[src/rtl/conv_mac_engine.sv]
// conv_mac_engine: multi-channel 3x3 (TAPS-wide) convolution multiply-accumulate.
//
// A weight load writes one bank per channel; each accepted IFM beat is then
// multiplied tap-by-tap against the bank of the current channel. The products
// are summed and accumulated across the group's channels, and the group result
// is emitted as a single-cycle strobe.
//
// Ports
//   clk, rst       clock, synchronous active-high reset
//   cfg_ch         channels per output (0 -> 1, > MAX_CH -> MAX_CH)
//   cfg_signed     two's-complement mode when 1, unsigned when 0
//   cfg_relu       clamp negative results to 0
//                  (all three cfg inputs are sampled on the first weight beat of a load)
//   weight_valid   In_Weight carries one channel's TAPS weights
//   In_Weight      packed weights, tap k at [k*DATA_W +: DATA_W]
//   in_valid       In_IFM carries one channel's window
//   In_IFM         packed pixels, tap k pairs with weight tap k
//   out_valid      single-cycle result strobe
//   Out_OFM        result, 0 whenever out_valid is 0
//   err            single-cycle pulse for each discarded beat
//   dbg_state_o    control FSM state (W_EMPTY=0, LOADING=1, READY=2)
//
// Handshake: valid-only with no backpressure. A beat is offered exactly in the
// cycle its valid is high and is either consumed at that clock edge or
// discarded, and a discarded beat is flagged on err one cycle later. If
// in_valid and weight_valid are both high, in_valid is handled according to
// the current state and the weight beat is always discarded.
//
// Latency: a group's last beat sampled at edge E produces out_valid after E+3.
// The stages are the beat capture at E, the products at E+1, the accumulate at
// E+2 and the output register at E+3.
module conv_mac_engine #(
  parameter  int DATA_W = 8,
  parameter  int TAPS   = 9,
  parameter  int MAX_CH = 4,
  localparam int OUT_W  = 2*DATA_W + $clog2(TAPS*MAX_CH) + 1,
  localparam int CH_W   = $clog2(MAX_CH+1)
) (
  input  logic                     clk,
  input  logic                     rst,
  input  logic [CH_W-1:0]          cfg_ch,
  input  logic                     cfg_signed,
  input  logic                     cfg_relu,
  input  logic                     weight_valid,
  input  logic [TAPS*DATA_W-1:0]   In_Weight,
  input  logic                     in_valid,
  input  logic [TAPS*DATA_W-1:0]   In_IFM,
  output logic                     out_valid,
  output logic [OUT_W-1:0]         Out_OFM,
  output logic                     err,
  output logic [1:0]               dbg_state_o
);

  localparam int IDX_W = (MAX_CH > 1) ? $clog2(MAX_CH) : 1;

  typedef enum logic [1:0] {W_EMPTY = 2'd0, LOADING = 2'd1, READY = 2'd2} state_t;

  state_t                  state_q, state_d;
  logic [CH_W-1:0]         w_cnt_q, w_cnt_d, ch_cnt_q, ch_cnt_d, ch_num_q, ch_num_d;
  logic                    signed_q, signed_d, relu_q, relu_d;
  logic                    err_q;

  logic                    in_acc, w_acc, w_blocked, err_d, first_w, last_beat;
  logic [CH_W-1:0]         eff_ch, load_n, w_idx;

  logic [TAPS*DATA_W-1:0]  wbank_q [MAX_CH];
  logic                    s0_valid_q, s0_first_q, s0_last_q, s0_signed_q, s0_relu_q;
  logic [TAPS*DATA_W-1:0]  s0_ifm_q, s0_w_q;
  logic                    s1_valid_q, s1_first_q, s1_last_q, s1_relu_q;
  logic signed [OUT_W-1:0] s1_prod_q [TAPS];
  logic signed [OUT_W-1:0] tree_sum, acc_q;
  logic                    s2_valid_q, s2_relu_q;
  logic                    out_valid_q;
  logic [OUT_W-1:0]        out_q;

  // Widen an operand to OUT_W so every product and sum is exact at that width.
  function automatic logic signed [OUT_W-1:0] ext(input logic [DATA_W-1:0] x, input logic sgn);
    return sgn ? {{(OUT_W-DATA_W){x[DATA_W-1]}}, x} : {{(OUT_W-DATA_W){1'b0}}, x};
  endfunction

  always_comb begin
    eff_ch = cfg_ch;
    if (cfg_ch == '0) eff_ch = CH_W'(1);
    else if (cfg_ch > CH_W'(MAX_CH)) eff_ch = CH_W'(MAX_CH);
  end

  // Next-state logic. READY with a non-zero channel counter means that a
  // group is partially received. A weight beat in that window would corrupt
  // the bank that the rest of the group still reads, so it is rejected.
  always_comb begin
    state_d   = state_q;
    w_cnt_d   = w_cnt_q;
    ch_cnt_d  = ch_cnt_q;
    ch_num_d  = ch_num_q;
    signed_d  = signed_q;
    relu_d    = relu_q;
    w_blocked = (state_q == READY) && (ch_cnt_q != '0);
    in_acc    = in_valid && (state_q == READY);
    w_acc     = weight_valid && !in_valid && !w_blocked;
    err_d     = (in_valid && (state_q != READY)) || (weight_valid && (in_valid || w_blocked));
    first_w   = (state_q != LOADING);
    load_n    = first_w ? eff_ch : ch_num_q;
    w_idx     = first_w ? '0 : w_cnt_q;
    last_beat = in_acc && ((ch_cnt_q + CH_W'(1)) == ch_num_q);

    if (w_acc) begin
      if (first_w) begin
        ch_num_d = eff_ch;
        signed_d = cfg_signed;
        relu_d   = cfg_relu;
      end
      // The beat that completes the load goes straight to READY, so a
      // single-channel load takes one cycle.
      if ((w_idx + CH_W'(1)) == load_n) begin
        state_d = READY;
        w_cnt_d = '0;
      end else begin
        state_d = LOADING;
        w_cnt_d = w_idx + CH_W'(1);
      end
    end

    if (in_acc) ch_cnt_d = last_beat ? '0 : ch_cnt_q + CH_W'(1);
  end

  always_comb begin
    tree_sum = '0;
    for (int k = 0; k < TAPS; k++) tree_sum = tree_sum + s1_prod_q[k];
  end

  // Control and output registers.
  always_ff @(posedge clk) begin
    if (rst) begin
      state_q     <= W_EMPTY;
      w_cnt_q     <= '0;
      ch_cnt_q    <= '0;
      ch_num_q    <= CH_W'(1);
      signed_q    <= 1'b0;
      relu_q      <= 1'b0;
      err_q       <= 1'b0;
      s0_valid_q  <= 1'b0;
      s1_valid_q  <= 1'b0;
      s2_valid_q  <= 1'b0;
      out_valid_q <= 1'b0;
      out_q       <= '0;
    end else begin
      state_q     <= state_d;
      w_cnt_q     <= w_cnt_d;
      ch_cnt_q    <= ch_cnt_d;
      ch_num_q    <= ch_num_d;
      signed_q    <= signed_d;
      relu_q      <= relu_d;
      err_q       <= err_d;
      s0_valid_q  <= in_acc;
      s1_valid_q  <= s0_valid_q;
      s2_valid_q  <= s1_valid_q && s1_last_q;
      out_valid_q <= s2_valid_q;
      if (s2_valid_q) out_q <= (s2_relu_q && acc_q[OUT_W-1]) ? '0 : acc_q;
      else            out_q <= '0;
    end
  end

  // Datapath registers. The sign mode, the ReLU flag and the selected weights
  // travel with each beat, so a new load cannot disturb results in flight.
  always_ff @(posedge clk) begin
    if (w_acc) wbank_q[w_idx[IDX_W-1:0]] <= In_Weight;
    if (in_acc) begin
      s0_ifm_q    <= In_IFM;
      s0_w_q      <= wbank_q[ch_cnt_q[IDX_W-1:0]];
      s0_first_q  <= (ch_cnt_q == '0);
      s0_last_q   <= last_beat;
      s0_signed_q <= signed_q;
      s0_relu_q   <= relu_q;
    end
    for (int k = 0; k < TAPS; k++)
      s1_prod_q[k] <= ext(s0_ifm_q[k*DATA_W +: DATA_W], s0_signed_q) *
                      ext(s0_w_q[k*DATA_W +: DATA_W], s0_signed_q);
    s1_first_q <= s0_first_q;
    s1_last_q  <= s0_last_q;
    s1_relu_q  <= s0_relu_q;
    // The first beat of a group replaces the accumulator instead of adding to it.
    if (s1_valid_q) acc_q <= (s1_first_q ? '0 : acc_q) + tree_sum;
    if (s1_valid_q && s1_last_q) s2_relu_q <= s1_relu_q;
  end

  assign out_valid   = out_valid_q;
  assign Out_OFM     = out_q;
  assign err         = err_q;
  assign dbg_state_o = state_q;

endmodule

[config.mk]
export PLATFORM = ihp-sg13g2
export DESIGN_NAME = conv_mac_engine
export DESIGN_NICKNAME = d
export VERILOG_FILES = /design/src/rtl/conv_mac_engine.sv
export SDC_FILE = /design/constraint.sdc
export NUM_CORES = 2
export LEC_CHECK = 0
export BUFFER_PORTS_ARGS = -buffer_cell sg13g2_buf_2
export CELL_PAD_IN_SITES_DETAIL_PLACEMENT = 0
export CELL_PAD_IN_SITES_GLOBAL_PLACEMENT = 2
export CORE_ASPECT_RATIO = 0.8
export CORE_UTILIZATION = 38
export CTS_CLUSTER_DIAMETER = 30
export DETAILED_ROUTE_END_ITERATION = 6
export GPL_TIMING_DRIVEN = 0
export PLACE_DENSITY_LB_ADDON = 0.1
export SETUP_SLACK_MARGIN = 0.5
export SLEW_MARGIN = 25
export SYNTH_ARGS = -nofsm -noshare
export SYNTH_HDL_FRONTEND = slang
export SYNTH_SLANG_ARGS = --single-unit
[constraint.sdc]
create_clock -name clk -period 3.3 [get_ports clk]
set_input_delay 0.33 -clock clk [delete_from_list [all_inputs] [get_ports clk]]
set_output_delay 0.33 -clock clk [all_outputs]
set_load 0.01 [all_outputs]
==> impl_metrics.json <==
{
  "status": "complete, but fails checks",
  "violations": "setup timing",
  "start_util": 0.383,
  "antenna_found_initial": 29,
  "crit_path_end_kind": "flip-flop",
  "maxCapViolations": 0,
  "clk_latency_ns": 0.43,
  "die-area_um2": 436000,
  "nets": 14300,
  "yosys.cell_types.count": 41,
  "drive_above_1_share": 0.122,
  "cts_tree": "done",
  "setup_viol": 51,
  "metal2_usage": 0.258,
  "ys_ff_latch": 657,
  "p_leak_nw": 13800,
  "drc": 0,
  "switching_power_mw": 32.0,
  "yosysWarningCount": 2,
  "swShare": 0.407,
  "drt_wl_total_mm": 442,
  "hpwlAfterDp_mm": 362,
  "finalHoldViolations": 0,
  "synth_top_area_frac": 0.217,
  "die_w_um": 734,
  "fmax_mhz": 244,
  "gp_congestion": 0.487,
  "ys_seq_area_frac": 0.217,
  "synth_area_leader_cell": "dfrbpq_1",
  "ctsHtreeMaxLevel": 5,
  "p_int_mw": 46.5,
  "worstRegToRegCells": 27,
  "dr_total_vias": 83400,
  "p_clk_frac": 0.213,
  "clock_path_buffers": 4,
  "reg2reg_slack_ns": -0.79,
  "p_seq_frac": 0.178,
  "cts_root_buf": "buf_16",
  "cts_buffers": 236,
  "postLayoutCoreUtil": 0.476,
  "grt_pass1_vias": 82900,
  "tns_ns": -17.77,
  "finClkSkew_ns": 0.0271,
  "worst_pin_slew_ns": 0.948,
  "viasPerCell": 5.85,
  "power.total_mw": 78.5,
  "grt.total_usage": 0.125,
  "wl_per_cell_um": 31.0,
  "synthTopCellsByArea": "dfrbpq_1 (22%), xnor2_1 (18%), nand2_1 (7.2%)",
  "ir_drop_mv": 47.5,
  "final_antenna_net_count": 0,
  "holdPathStages": 3,
  "drt-pass1-iter-count": 5,
  "grt_pass1_wl_mm": 626,
  "path_clk_slew_ns": 0.02,
  "finalWorstSetupSlack_ns": -0.791,
  "hold_start": "cfg_relu",
  "cp.arrival_ns": 4.22,
  "core_um2": 388000,
  "numPortBuffers": 105,
  "period_needed_ns": 4.09,
  "timing_worst_setup_path_type": "flip-flop to flip-flop",
  "fin_crit_sh": 1.24,
  "metal4_usage": 0.00361,
  "die_h_um": 594,
  "row_count": 147,
  "hold_end": "relu_q$_SDFFE_PP0P_",
  "syn2layout_area_growth_pct": 24.3,
  "netlist_instances": 11700,
  "hold_class": "input port to flip-flop",
  "synth_flop_cell": "dfrbpq_1",
  "syn_area_um2": 149000,
  "cp-start-kind": "flip-flop",
  "ioPinCount": 180,
  "path_max_fanout": 8,
  "r2r-end": "s1_prod_q[0][130]$_DFF_P_",
  "numClockSinks": 657,
  "drt_iter0_markers": 4743,
  "rsz0062_at_grt": "yes",
  "drv_fanout": 0,
  "drv_slew": 0,
  "syn_area_per_cell_um2": 12.7,
  "top_usage_layer": "Metal2",
  "grt_use_metal3": 0.238,
  "power.density_nw_per_um2": 425,
  "timing.rr.start": "s0_ifm_q[42]$_DFFE_PP_",
  "slew_headroom": 0.622,
  "combPwrFrac": 0.609,
  "taps": 0,
  "cp.required_ns": 3.43,
  "grt_max_degree": 9,
  "grt_overflow": 0
}
-- cell type report --
class | count | area (um2)
Fill cell | 23900 | 204000
Multi-Input combinational cell | 9353 | 104000
Clock inverter | 97 | 731
Inverter | 302 | 1680
Antenna cell | 6 | 32.7
Timing Repair Buffer | 1505 | 15200
Tie cell | 657 | 4770
Clock buffer | 299 | 12700
Sequential cell | 657 | 32200
Buffer | 1385 | 13400
-- critical path, cell delays in order (launching register included) --
cell and delay, ns:
dfrbpq_1 0.17, buf_2 0.13, buf_4 0.13, buf_1 0.20, buf_1 0.17, buf_2 0.16
nor2_1 0.07, nor2b_1 0.16, xnor2_1 0.22, buf_1 0.18, buf_2 0.17, xor2_1 0.18
and3_1 0.15, buf_2 0.08, xnor2_1 0.10, xnor2_1 0.16, buf_1 0.11, buf_2 0.08
buf_2 0.07, buf_2 0.07, buf_2 0.07, buf_2 0.07, a21oi_2 0.05, and2_1 0.08
buf_2 0.07, o21ai_1 0.13, a21oi_1 0.10, xnor2_1 0.48
-- power groups by stage --
stage	Sequential, mW	Combinational (mW)	Clock (mW)
finish	14.0	47.8	16.7
global route	14.1	51.9	17.2
CTS	14.0	43.7	16.8
detailed placement	14.1	42.4	0
global placement	14.0	41.1	0
floorplan	13.7	32.8	0
-- per-stage QoR --
step	hold slack (ns)	setup slack, ns	std cells	instance area, um2
2_1_floorplan	0.193	0.101	12400	154000
5_1_grt	0.0112	-1.14	14300	185000
6_report	0.154	-0.791	14300	185000
3_3_place_gp	0.201	-2.99	12500	155000
3_5_place_dp	0.203	-7.44	13000	159000
4_1_cts	0.00146	-0.877	13800	179000
-- Yosys cell counts, types with 10 or more instances --
master,n
or2_1,239
a21oi_2,10
dfrbpq_1,657
buf_1,960
nand4_1,104
mux2_1,505
and2_1,280
mux4_1,72
buf_8,53
nor3_1,155
nor2_1,977
nand2b_1,234
and4_1,28
buf_4,109
nor2b_1,188
xnor2_1,1803
nand2_2,13
a21oi_1,749
and3_1,57
or4_1,14
nand2_1,1478
a22oi_1,207
nand3b_1,35
a21o_1,220
or3_1,34
inv_1,297
buf_2,263
nand3_1,226
a221oi_1,90
xor2_1,549
nor4_1,24
o21ai_1,1048
-- flip-flops by register name, summed over array words and instances (netlist names), 2 cells and up --
name / flops
acc_q: 23
Out_OFM: 23
s0_w_q: 72
dbg_state_o: 2
wbank_q: 288
s1_prod_q: 153
s0_ifm_q: 72
w_cnt_q: 3
ch_num_q: 3
ch_cnt_q: 3
-- routing by layer --
layer | up-vias | routed length (um)
Metal1 | 43100 | -
Metal2 | 38200 | 200000
Metal3 | 2039 | 224000
Metal4 | 97 | 15300
Metal5 | - | 1830
-- layout by cell type (no fill, tap or decap), types with 28 or more instances in the layout --
cell           instances
nand3b_1              35
a21oi_2               86
a21o_1               219
nand4_1              104
buf_4                164
nor3_1               132
nand2_1             1369
a22oi_1              207
nor2b_1              172
mux2_1               504
dlygate4sd3_1        131
nor2_2                64
buf_8                173
nand3_1              226
and3_1                56
or2_1                239
and4_1                28
nand2b_1             233
xnor2_1             1803
buf_16               307
buf_1               1744
dfrbpq_1             652
or3_1                 34
buf_2                670
and2_1               278
inv_2                 52
a221oi_1              90
mux4_1                72
inv_1                320
a21oi_1              673
nor2_1               916
nand2_2              122
o21ai_1             1048
tiehi                657
xor2_1               549
-- worst max-delay path by stage --
stage,startpoint,end,slack [ns],cells after the start
after floorplan,s1_prod_q[0][33]$_DFF_P_,acc_q[21]$_DFFE_PP_,0.10,28
after global placement,s0_signed_q$_DFFE_PP_,s1_prod_q[0][130]$_DFF_P_,-2.99,24
after detailed placement,s0_signed_q$_DFFE_PP_,s1_prod_q[0][130]$_DFF_P_,-7.44,29
after CTS,s0_signed_q$_DFFE_PP_,s1_prod_q[0][130]$_DFF_P_,-0.88,32
after global routing,s0_signed_q$_DFFE_PP_,s1_prod_q[0][130]$_DFF_P_,-1.14,29
final,s0_ifm_q[42]$_DFFE_PP_,s1_prod_q[0][130]$_DFF_P_,-0.79,27
-- cell families after synthesis --
logic type             count (synthesis)  share of synthesized area
AND/OR/NAND/NOR                     4099                      0.227
XOR/XNOR                            2352                      0.230
AO/OA/AOI/OAI                       2325                      0.153
buffers and inverters               1687                     0.0931
flip-flops                           657                      0.217
multiplexers                         577                     0.0801
other                                  1                  0.0000488
-- timing repair --
item,in CTS,in global routing
setup endpoints to repair,249,247
gates resized for setup,431,469
endpoints found under the hold margin,275,11
setup buffers,348,429
pin swaps,281,498
hold buffers,121,10
Power figures use the tool's default switching activity.
